**config.mk**
```make
export PLATFORM = ihp-sg13g2
export DESIGN_NAME = sim_writer_nch_flat
export DESIGN_NICKNAME = d
export VERILOG_FILES = /design/src/rtl/sim_writer_pkg.sv /design/src/rtl/sim_writer_if.sv /design/src/rtl/sim_writer_chan.sv /design/src/rtl/sim_writer_nch.sv /design/src/flat_wrapper.sv
export SDC_FILE = /design/constraint.sdc
export NUM_CORES = 1
export LEC_CHECK = 0
export BUFFER_PORTS_ARGS = -buffer_cell sg13g2_buf_2
export CORE_AREA = 17 17 174 177
export DETAILED_ROUTE_END_ITERATION = 8
export DIE_AREA = 0 0 191 194
export PLACE_DENSITY = 0.62
export SYNTH_ARGS = -nofsm -noshare
export SYNTH_HDL_FRONTEND = slang
export SYNTH_SLANG_ARGS = --single-unit
export TNS_END_PERCENT = 1
```
**constraint.sdc**
```tcl
create_clock -name clk -period 1.7 [get_ports clk]
set_input_delay 0.255 -clock clk [delete_from_list [all_inputs] [get_ports clk]]
set_output_delay 0.255 -clock clk [all_outputs]
set_load 0.005 [all_outputs]
```
**src/rtl/sim_writer_pkg.sv**
```systemverilog
// sim_writer_pkg: shared constants for the simulated N-channel write engine.
// Holds the default latency, pending-count width and channel state codes.
package sim_writer_pkg;

    localparam int DEF_LATENCY_DFLT = 50;
    localparam int PEND_W           = 4;

    localparam logic ST_IDLE = 1'b0;
    localparam logic ST_BUSY = 1'b1;

endpackage

```
**src/rtl/sim_writer_if.sv**
```systemverilog
// sim_writer_if: per-channel control/status bus of the simulated write engine.
// master drives start/flush/latency/clr_ovf; slave returns complete/done/pending/overflow.
interface sim_writer_if
    import sim_writer_pkg::*;
#(
    parameter int NUM_CH = 2,
    parameter int CNT_W  = 32
);

    logic [NUM_CH-1:0]        start;
    logic [NUM_CH-1:0]        flush;
    logic [NUM_CH-1:0]        clr_ovf;
    logic [NUM_CH*CNT_W-1:0]  latency;
    logic [NUM_CH-1:0]        complete;
    logic [NUM_CH-1:0]        done;
    logic [NUM_CH-1:0]        overflow;
    logic [NUM_CH*PEND_W-1:0] pending;

    modport master (
        output start, flush, clr_ovf, latency,
        input  complete, done, overflow, pending
    );

    modport slave (
        input  start, flush, clr_ovf, latency,
        output complete, done, overflow, pending
    );

endinterface

```
**src/rtl/sim_writer_chan.sv**
```systemverilog
// sim_writer_chan: one channel - latency timer, pending queue count, done strobe, sticky overflow.
// Ports: clk, resetn, start, flush, clr_ovf, latency in; complete, done, pending, overflow out.
module sim_writer_chan
    import sim_writer_pkg::*;
#(
    parameter int CNT_W       = 32,
    parameter int DEF_LATENCY = DEF_LATENCY_DFLT,
    parameter int QUEUE_DEPTH = 4
) (
    input  logic              clk,
    input  logic              resetn,
    input  logic              start,
    input  logic              flush,
    input  logic              clr_ovf,
    input  logic [CNT_W-1:0]  latency,
    output logic              complete,
    output logic              done,
    output logic [PEND_W-1:0] pending,
    output logic              overflow
);

    localparam logic [CNT_W-1:0]  DEF_L = CNT_W'(DEF_LATENCY);
    localparam logic [CNT_W-1:0]  ONE   = CNT_W'(1);
    localparam logic [PEND_W-1:0] QD    = PEND_W'(QUEUE_DEPTH);

    logic [CNT_W-1:0]  timer;
    logic [CNT_W-1:0]  eff_lat;
    logic [PEND_W-1:0] pend;
    logic              state;
    logic              terminal;
    logic              ovf_set;

    always_comb begin
        eff_lat  = (latency == '0) ? DEF_L : latency;
        state    = (timer != '0) ? ST_BUSY : ST_IDLE;
        terminal = (timer == ONE);
        // A start on the terminal edge is absorbed by the reload, so it
        // never overflows even with a full queue.
        ovf_set  = !flush && start && (state == ST_BUSY)
                   && !terminal && (pend == QD);
    end

    always_ff @(posedge clk or negedge resetn) begin
        if (!resetn) begin
            timer <= '0;
            pend  <= '0;
            done  <= 1'b0;
        end else begin
            done <= 1'b0;
            if (flush) begin
                timer <= '0;
                pend  <= '0;
            end else begin
                unique case (state)
                    ST_IDLE: begin
                        if (start)
                            timer <= eff_lat;
                    end
                    ST_BUSY: begin
                        if (terminal) begin
                            done <= 1'b1;
                            if (start) begin
                                timer <= eff_lat;
                            end else if (pend != '0) begin
                                timer <= eff_lat;
                                pend  <= pend - 1'b1;
                            end else begin
                                timer <= '0;
                            end
                        end else begin
                            timer <= timer - ONE;
                            if (start && pend != QD)
                                pend <= pend + 1'b1;
                        end
                    end
                    default: ;
                endcase
            end
        end
    end

    always_ff @(posedge clk or negedge resetn) begin
        if (!resetn)
            overflow <= 1'b0;
        else if (ovf_set)
            overflow <= 1'b1;
        else if (clr_ovf)
            overflow <= 1'b0;
    end

    assign complete = (state == ST_IDLE) && (pend == '0);
    assign pending  = pend;

endmodule

```
**src/rtl/sim_writer_nch.sv**
```systemverilog
// sim_writer_nch: NUM_CH independent simulated write channels behind one bus.
// Ports: clk, resetn (async, active-low), bus (sim_writer_if.slave, channel i in slice i).
module sim_writer_nch
    import sim_writer_pkg::*;
#(
    parameter int NUM_CH      = 2,
    parameter int CNT_W       = 32,
    parameter int DEF_LATENCY = DEF_LATENCY_DFLT,
    parameter int QUEUE_DEPTH = 4
) (
    input  logic        clk,
    input  logic        resetn,
    sim_writer_if.slave bus
);

    for (genvar i = 0; i < NUM_CH; i++) begin : g_ch
        sim_writer_chan #(
            .CNT_W       (CNT_W),
            .DEF_LATENCY (DEF_LATENCY),
            .QUEUE_DEPTH (QUEUE_DEPTH)
        ) u_chan (
            .clk      (clk),
            .resetn   (resetn),
            .start    (bus.start[i]),
            .flush    (bus.flush[i]),
            .clr_ovf  (bus.clr_ovf[i]),
            .latency  (bus.latency[i*CNT_W +: CNT_W]),
            .complete (bus.complete[i]),
            .done     (bus.done[i]),
            .pending  (bus.pending[i*PEND_W +: PEND_W]),
            .overflow (bus.overflow[i])
        );
    end

endmodule

```
**src/flat_wrapper.sv**
```systemverilog
// flat-port wrapper written by rule: the top's interface ports become plain ports
module sim_writer_nch_flat import sim_writer_pkg::*;
#(
    parameter int NUM_CH      = 2,
    parameter int CNT_W       = 32,
    parameter int DEF_LATENCY = DEF_LATENCY_DFLT,
    parameter int QUEUE_DEPTH = 4
)
  (clk, resetn, bus_start, bus_flush, bus_clr_ovf, bus_latency, bus_complete, bus_done, bus_overflow, bus_pending);
  sim_writer_if #(.NUM_CH(NUM_CH), .CNT_W(CNT_W)) bus_i ();
  input  logic clk;
  input  logic resetn;
  input wire logic [$bits(bus_i.start)-1:0] bus_start;
  input wire logic [$bits(bus_i.flush)-1:0] bus_flush;
  input wire logic [$bits(bus_i.clr_ovf)-1:0] bus_clr_ovf;
  input wire logic [$bits(bus_i.latency)-1:0] bus_latency;
  output wire logic [$bits(bus_i.complete)-1:0] bus_complete;
  output wire logic [$bits(bus_i.done)-1:0] bus_done;
  output wire logic [$bits(bus_i.overflow)-1:0] bus_overflow;
  output wire logic [$bits(bus_i.pending)-1:0] bus_pending;
  assign bus_i.start = bus_start;
  assign bus_i.flush = bus_flush;
  assign bus_i.clr_ovf = bus_clr_ovf;
  assign bus_i.latency = bus_latency;
  assign bus_complete = bus_i.complete;
  assign bus_done = bus_i.done;
  assign bus_overflow = bus_i.overflow;
  assign bus_pending = bus_i.pending;
  sim_writer_nch #(.NUM_CH(NUM_CH), .CNT_W(CNT_W), .DEF_LATENCY(DEF_LATENCY), .QUEUE_DEPTH(QUEUE_DEPTH)) u_core (.clk(clk), .resetn(resetn), .bus(bus_i));
endmodule
```
======== Word-level counts from Yosys, hierarchy flattened ========
Cells that the tools add are included.
storage, ports and cells
  register bits ........................... 76
  latch bits .............................. 0
  RAM bits ................................ 0
  bits in read-only memories .............. 0
  bits of input ports ..................... 72
  logic and storage cells ................. 98
  memories kept ........................... 0
cells by class
  $add $sub $neg .......................... 6
  multipliers ............................. 0
  divide/modulo/power cells ............... 0
  magnitude comparators ................... 0
  equal/unequal tests ..................... 12
  shifts and indexed selects .............. 0
  multiplexer cells ....................... 38
  bitwise gates (word level) .............. 2
  reductions and logical operators ........ 32
operators by type and width
  kind                   number
  $mux 32                12
  $pmux 32 s2            2
  $eq 32x1->1 const B    2
  $logic_not 32->1       2
  $reduce_bool 32->1     2
  $sub 32x1->32 const B  2
  $mux 4                 12
  $logic_and 1x1->1      12
  $mux 1                 12
  $ne 3x3->1 const B     4
  $add 4x1->4 const B    2
  $eq 4x3->1 const B     2
  $logic_not 4->1        2
  $ne 4x3->1 const B     2
  $reduce_and 4->1       2
  $reduce_bool 2->1      4
  $reduce_bool 4->1      2
  $sub 4x1->4 const B    2
  $ne 3x2->1 const B     2
  $reduce_bool 3->1      2
  $logic_not 1->1        4
  $not 1->1              2

======== Logic depth before layout (Yosys ltp) ========
Gate-level depths: netlist (run 1).
  word-level depth ........................ 7
  gate-level depth with buffers ........... 10

======== Hierarchy ========
Synthesis (run 1) repeated with hierarchy kept, for this count alone.
second synthesis, totals
  cell total of the unflattened synthesis .. 540
  area, all modules ....................... 8483.4 sq um
by module, submodules not included
  module           instances  cells an instance  area an instance (sq um)
  sim_writer_chan  2          270                4241.7

======== Worst setup path after synthesis (run 1) ========
OpenSTA, ideal clock, no wires.
  kind .................................... reg-to-reg
  start ................................... register u_core.g_ch[1].u_chan.timer[16]
  end ..................................... register u_core.g_ch[1].u_chan.pend[1]
  library setup time ...................... 122 ps
  data arrival time ....................... 1397 ps
  data required time ...................... 1578 ps
  slack ................................... 181 ps
  cell stages (with the launch flop) ...... 8
  period minus slack after synthesis ...... 1519 ps
  cell sequence ........................... dfrbpq_1 nor4_2 nand3_1 nor4_2 buf_8 nand4_1 a22oi_1 mux2_1
between the ends
  longest elaborated chain between the ends .. 4
  elaborated cells on any way between the ends .. 11
  those cells by class .................... eq/ne (3); mux (4); reduce/logical (4)
ends and longest elaborated chain
  element                                                   line                                          RTL
  from (decl)                                               sim_writer_chan.sv:26                         logic [CNT_W-1:0] timer;
  from (signal assigned)                                    sim_writer_chan.sv:57                         timer <= eff_lat;
  from (signal assigned)                                    sim_writer_chan.sv:63                         timer <= eff_lat;
  from (signal assigned)                                    sim_writer_chan.sv:65                         timer <= eff_lat;
  $eq 32x1->1 / $reduce_bool 32->1 (equally long branches)  sim_writer_chan.sv:36, sim_writer_chan.sv:35
  $mux 4 / $mux 1 (equally long branches)                   sim_writer_chan.sv:60, sim_writer_chan.sv:35
  $mux 4 / $reduce_bool 2->1 (equally long branches)        n/a
  $mux 4 / $reduce_and 4->1 (equally long branches)         n/a
  to (signal assigned)                                      sim_writer_chan.sv:66                         pend <= pend - 1'b1;
  to (signal assigned)                                      sim_writer_chan.sv:73                         pend <= pend + 1'b1;
  to (decl)                                                 sim_writer_chan.sv:28                         logic [PEND_W-1:0] pend;
Parallel ways exist; a longest one is shown, timed or not. The select of a mux whose other input is x is not followed.
A chain may end at the register's enable or synchronous reset.

======== Final worst setup path (run 1) ========
  start ................................... register u_core.g_ch[1].u_chan.timer[22]
  end ..................................... register u_core.g_ch[1].u_chan.pend[1]
Same word-level chain as after synthesis.

==> impl_metrics.env, run 1 <==
export IMPL_outcome="complete, but fails checks"
export IMPL_violations="fanout limit, setup timing"
export IMPL_drt_iter0_drc=297
export IMPL_avgSynthCellArea_um2=15.0
export IMPL_synth_cells=583
export IMPL_cts_clk_slew_worst_paths_ns=0.03
export IMPL_finish_utilization_pct=44.0
export IMPL_clock_root_buffer="buf_8"
export IMPL_viasPerCell=6.77
export IMPL_place_port_buffers=85
export IMPL_die_area_um2=37100
export IMPL_worst_pin_slew_ns=0.388
export IMPL_start_kind="flop"
export IMPL_grt_usage_pct=7.42
export IMPL_crit_chain="nor4_2 > nand3_1 > buf_2 > or4_1 > o21ai_1 > a22oi_1 > mux2_1"
export IMPL_wl_um=20500
export IMPL_synthTopCellsByCount="dfrbpq_1, nor2_1, o21ai_1"
export IMPL_die_h_um=194
export IMPL_start_util_pct=36.0
export IMPL_dp_slack_ns=-0.00889
export IMPL_drv_cap=0
export IMPL_cp_slowest_cell="or4_1"
export IMPL_hold_depth=2
export IMPL_hold_viol=0
export IMPL_post_route_period_util_pct=101
export IMPL_slew_viol_final=0
export IMPL_endpoint_kind="flop"
export IMPL_wl_per_cell_um=28.2
export IMPL_synth_seq_cells=76
export IMPL_worst_path_max_fanout=7
export IMPL_clock_sinks=76
export IMPL_drv_fanout=1
export IMPL_r2r_cells=7
export IMPL_ant_nets=0
export IMPL_clockBufferDepth=2
export IMPL_wl_metal4_um=705
export IMPL_drt_metal2_wl_um=10900
export IMPL_diodes=0
export IMPL_synth_area_um2=8730
export IMPL_die_x_um=191
export IMPL_grt_antenna_before_repair=0
export IMPL_core_area_um2=24300
export IMPL_max_slew_margin_pct=84.5
export IMPL_seq_area_frac_synth_pct=42.7
export IMPL_synth_top_area_share_pct=42.7
export IMPL_cts_made_buffers=17
export IMPL_grt_setup_unrepaired="yes"
export IMPL_period_needed_ns=1.71
export IMPL_nFillCells=1506
export IMPL_max_stage_delay_ns=0.27
export IMPL_drive_above_1_share_pct=20.1
export IMPL_num_io_pins=86
export IMPL_globalplace_congestion=0.546
export IMPL_dr_total_vias=4923
export IMPL_fmax_mhz=585
export IMPL_cts_tree="built"
export IMPL_cp_required_ns=1.88
export IMPL_setup_violations=1
export IMPL_drt_pass1_iter_count=4
export IMPL_holdCritPathClass="in -> reg"
export IMPL_ir_drop_mv=24.5
export IMPL_finalPower_mw=9.07
export IMPL_clk_latency_ns=0.30
export IMPL_grt_overflow=0
export IMPL_leakage_nw=904
export IMPL_grt_max_degree=17
export IMPL_grt_pass1_wl_um=31500
export IMPL_arrival_ns=1.89
export IMPL_fin_ws_ns=-0.0100
export IMPL_syn2layout_area_growth_pct=22.1
export IMPL_drc_errors=0
export IMPL_ys_types=34
export IMPL_cts_max_level=4
export IMPL_syn_nets=655
export IMPL_crit_type="reg -> reg"
export IMPL_yosys_top_cells_area="dfrbpq_1, a22oi_1, o21ai_1"
export IMPL_grt_pass1_vias=4840
export IMPL_power_density_nw_per_um2=851
export IMPL_synth_most_common_cell="dfrbpq_1"
export IMPL_nets=797
export IMPL_ys_flop_type="dfrbpq_1"
export IMPL_dp_hpwl_um=16100
export IMPL_synth_top_area_cell="dfrbpq_1"
export IMPL_yosys_warnings=1
export IMPL_fin_worst_skew_ns=0.00718
export IMPL_worst_hold_slack_ns=0.108
export IMPL_tap_cells=0
export IMPL_num_rows=41
export IMPL_wl_metal3_um=8890
export IMPL_rrSetupSlack_ns=-0.01
## metal layers
layer / up-vias / global-route usage, % / share of wire [%]
Metal5: - / 0 / 0
Metal4: 0 / 0.0978 / 3.4
Metal3: 146 / 11.5 / 43
Metal2: 2325 / 19.0 / 53
Metal1: 2452 / - / -
## state kept, by name, indices dropped and copies added (netlist names)
signal and count:
u_core.g_ch.u_chan.timer 64, u_core.g_ch.u_chan.done 2, u_core.g_ch.u_chan.pending 8, u_core.g_ch.u_chan.overflow 2
## power by group
| part | switching (mW) | internal (mW) | total, mW |
|---|---|---|---|
| combinational | 2.03 | 1.59 | 3.61 |
| clock | 0.608 | 1.41 | 2.02 |
| sequential | 0.328 | 3.11 | 3.44 |
## final timing paths
check	from	end
worst max-delay path	u_core.g_ch[1].u_chan.timer[22]$_DFFE_PN0P_	u_core.g_ch[1].u_chan.pending[1]$_DFFE_PN0P_
worst min-delay path	bus_clr_ovf[1]	u_core.g_ch[1].u_chan.overflow$_DFFE_PN0P_
worst max register to register	u_core.g_ch[1].u_chan.timer[22]$_DFFE_PN0P_	u_core.g_ch[1].u_chan.pending[1]$_DFFE_PN0P_
worst min register to register	u_core.g_ch[0].u_chan.timer[27]$_DFFE_PN0P_	u_core.g_ch[0].u_chan.timer[27]$_DFFE_PN0P_
max in group asynchronous	resetn	u_core.g_ch[0].u_chan.timer[8]$_DFFE_PN0P_
min in group asynchronous	resetn	u_core.g_ch[1].u_chan.timer[8]$_DFFE_PN0P_
## cells in the final DEF (no fill, tap or decap), types with 2 or more instances in the layout
master and count:
a21o_1 5, a21oi_1 21, a221oi_1 4, a22oi_1 50, and2_1 8, and3_1 4
and4_1 3, buf_1 67, buf_16 16, buf_2 99, buf_8 6, dfrbpq_1 72
dfrbpq_2 4, inv_1 23, mux2_1 8, nand2_1 27, nand2_2 2, nand2b_1 15
nand3_1 14, nand3b_1 4, nand4_1 13, nor2_1 58, nor2_2 3, nor2b_1 16
nor3_1 29, nor3_2 5, nor4_1 35, nor4_2 9, o21ai_1 52, or2_1 14
or3_1 2, or4_1 6, xnor2_1 6, xor2_1 25
## metrics by stage
stage               area, um^2  instances  setup TNS (ns)
finish                   10700        727         -0.0100
global route             10700        727          -0.598
CTS                      10500        717               0
detailed placement        9660        692         -0.0155
global placement          9660        692               0
floorplan                 8730        583               0
## worst max-delay path, delay by kind of cell, from the launching register on
kind / cells / cell delay [ns]
AOI/OAI and AO/OA: 2 / 0.44
buffers and inverters: 1 / 0.13
DFF: 1 / 0.19
muxes: 1 / 0.17
and+or+nand+nor: 3 / 0.66
## timing repair
action / CTS / global route
hold buffers: 0 / 0
pin swaps: 11 / 12
endpoints found under the setup margin: 16 / 35
setup buffers: 5 / 10
gates resized for setup: 5 / 16
## final cells by class
cell class | instances | area (um^2) | share of cell area [%]
sequential | 76 | 3730 | 35.0
multi-input combinational | 439 | 4540 | 42.6
clock buffer | 17 | 749 | 7.03
timing repair buffer | 172 | 1520 | 14.2
clock inverter | 4 | 21.8 | 0.204
inverter | 19 | 103 | 0.970
## kinds of logic (layout without fill, tap and decap cells)
| group | count (synthesis) | after routing | share of synthesized area (%) |
|---|---|---|---|
| AOI/OAI and AO/OA | 133 | 133 | 15.4 |
| xor gates and xnor gates | 31 | 31 | 5.15 |
| buffers and inverters | 68 | 212 | 6.01 |
| DFF | 76 | 76 | 42.7 |
| muxes | 8 | 8 | 1.66 |
| and+or+nand+nor | 267 | 267 | 29.2 |
Power figures use the tool's default switching activity.
==> run 2: changes to the inputs <==
- CORE_AREA: 17 17 174 177 -> 17 17 151 154
- DIE_AREA: 0 0 191 194 -> 0 0 168 171
- PLACE_DENSITY: 0.62 -> 0.78
==> impl_metrics.env, run 2 (synthesis gave the netlist of run 1 again) <==
export IMPL_fin_worst_skew_ns=0.0123
export IMPL_clock_root_buffer="buf_4"
export IMPL_multi_input_area_um2=4570
export IMPL_r2r_cells=9
export IMPL_start_kind="flop"
export IMPL_cts_clk_slew_worst_paths_ns=0.04
export IMPL_rrSetupSlack_ns=-0.01
export IMPL_slew_viol_final=0
export IMPL_dp_hpwl_um=15400
export IMPL_largest_reg_flops=64
export IMPL_drv_cap=0
export IMPL_finalPower_mw=8.43
export IMPL_clockBufferDepth=2
export IMPL_grt_overflow=0
export IMPL_drc_errors=0
export IMPL_leakage_nw=516
export IMPL_setup_violations=2
export IMPL_grt_pass1_wl_um=31300
export IMPL_globalplace_congestion=0.526
export IMPL_dr_total_vias=5073
export IMPL_drt_iter0_drc=410
export IMPL_layout_commonest_cell="buf_2"
export IMPL_syn2layout_area_growth_pct=19.5
export IMPL_place_port_buffers=85
export IMPL_wl_um=20300
export IMPL_period_needed_ns=1.71
export IMPL_core_area_um2=17700
export IMPL_r2r_end="u_core.g_ch[1].u_chan.timer[28]$_DFFE_PN0P_"
export IMPL_ir_drop_mv=13.4
export IMPL_hold_depth=2
export IMPL_grt_pass1_vias=4935
export IMPL_worst_path_max_fanout=4
export IMPL_die_area_um2=28700
export IMPL_arrival_ns=1.46
export IMPL_grt_setup_unrepaired="yes"
export IMPL_placed_area_um2=9590
export IMPL_wl_per_cell_um=27.6
export IMPL_hold_viol=0
export IMPL_grt_max_degree=17
export IMPL_viasPerCell=6.90
export IMPL_layout_cells_non_filler=735
export IMPL_cts_tree="built"
export IMPL_finish_utilization_pct=59.1
export IMPL_num_rows=35
export IMPL_holdCritPathClass="in -> reg"
export IMPL_fmax_mhz=584
export IMPL_endpoint_kind="output pin"
export IMPL_nFillCells=922
export IMPL_seqCellArea_um2=3740
export IMPL_nets=805
export IMPL_grt_usage_pct=9.37
export IMPL_drt_pass1_iter_count=5
export IMPL_violations="fanout limit, setup timing"
export IMPL_fin_ws_ns=-0.0121
export IMPL_start_util_pct=49.5
export IMPL_crit_type="reg -> out"
export IMPL_top_register="u_core.g_ch.u_chan.timer"
export IMPL_min_delay_worst_endpoint="u_core.g_ch[1].u_chan.overflow$_DFFE_PN0P_"
export IMPL_ant_nets=0
export IMPL_worst_pin_slew_ns=0.346
export IMPL_min_delay_start="bus_clr_ovf[1]"
export IMPL_grt_antenna_before_repair=0
export IMPL_die_x_um=168
export IMPL_die_h_um=171
export IMPL_clk_latency_ns=0.34
export IMPL_r2r_start="u_core.g_ch[1].u_chan.timer[17]$_DFFE_PN0P_"
export IMPL_worst_hold_slack_ns=0.0618
export IMPL_outcome="complete, but fails checks"
export IMPL_layout_common_cells="buf_2, buf_1, dfrbpq_1"
export IMPL_clock_sinks=76
export IMPL_cts_max_level=4
export IMPL_drv_fanout=1
export IMPL_max_slew_margin_pct=86.2
export IMPL_cts_made_buffers=17
export IMPL_post_route_period_util_pct=101
export IMPL_diodes=0
export IMPL_design_area_um2=10400
export IMPL_num_io_pins=86
export IMPL_cp_required_ns=1.44
export IMPL_drive_above_1_share_pct=21.9
export IMPL_power_density_nw_per_um2=808
export IMPL_placedCellCount=683
export IMPL_tap_cells=0
run 2: cell types whose count changed in the layout (fill, tap and decap cells not counted), moves of 2 or more:
cell	delta
and3_1	-2
buf_1	+5
and4_2	+2
nor2_2	+2
and3_2	+2
nor2_1	-2
dfrbpq_2	+3
buf_16	-16
buf_4	+4
and4_1	-2
buf_8	+16
dfrbpq_1	-3
run 2: layer usage:
layer	global-route usage (%)	vias to the layer above	wire, um
Metal5	0	-	12
Metal4	0.712	6	1720
Metal3	14.3	292	8550
Metal2	23.8	2311	10000
Metal1	-	2464	-
run 2: power breakdown:
group / total, mW / internal (mW) / switching, mW
Clock: 1.21 / 0.716 / 0.491
Sequential: 3.44 / 3.11 / 0.331
Combinational: 3.78 / 1.66 / 2.12
run 2: how the worst max path moves through the flow:
stage               depth (start not counted)                                      endpoint                                         from  slack [ns]
CTS                                         7                               bus_complete[0]  u_core.g_ch[0].u_chan.timer[19]$_DFFE_PN0P_       -0.01
detailed placement                          6  u_core.g_ch[1].u_chan.pending[1]$_DFFE_PN0P_  u_core.g_ch[1].u_chan.timer[16]$_DFFE_PN0P_      -0.007
floorplan                                   7  u_core.g_ch[1].u_chan.pending[1]$_DFFE_PN0P_  u_core.g_ch[1].u_chan.timer[16]$_DFFE_PN0P_        0.18
global route                                9   u_core.g_ch[1].u_chan.timer[28]$_DFFE_PN0P_  u_core.g_ch[1].u_chan.timer[16]$_DFFE_PN0P_        -0.1
global placement                            6  u_core.g_ch[1].u_chan.pending[1]$_DFFE_PN0P_  u_core.g_ch[1].u_chan.timer[16]$_DFFE_PN0P_         0.1
finish                                      7                               bus_complete[0]  u_core.g_ch[0].u_chan.timer[19]$_DFFE_PN0P_       -0.01
run 2: area by class of cell:
cell class              count  share of cell area (%)
multi-input cells         439                    43.8
inverters                  19                   0.992
clock buffers              17                    3.76
flip-flops and latches     76                    35.8
repair buffers            180                    15.4
clock inverters             4                   0.209
run 2: worst max-delay path, cell delays in order (launching register included):
cell,delay (ns)
dfrbpq_2,0.19
nor4_2,0.20
buf_2,0.14
and3_2,0.16
nand4_1,0.15
buf_2,0.14
nor2_2,0.06
buf_2,0.09
run 2: what timing repair did:
item	in CTS	in global routing
setup endpoints to repair	18	48
setup buffers	14	18
hold buffers	0	0
pin swaps	9	11
gates resized for setup	14	27
run 2: stage by stage:
stage          TNS (ns)  setup slack (ns)
2_1_floorplan         0             0.181
3_3_place_gp          0            0.0964
3_5_place_dp   -0.00991          -0.00706
4_1_cts         -0.0122           -0.0101
5_1_grt           -1.36           -0.0951
6_report        -0.0194           -0.0121
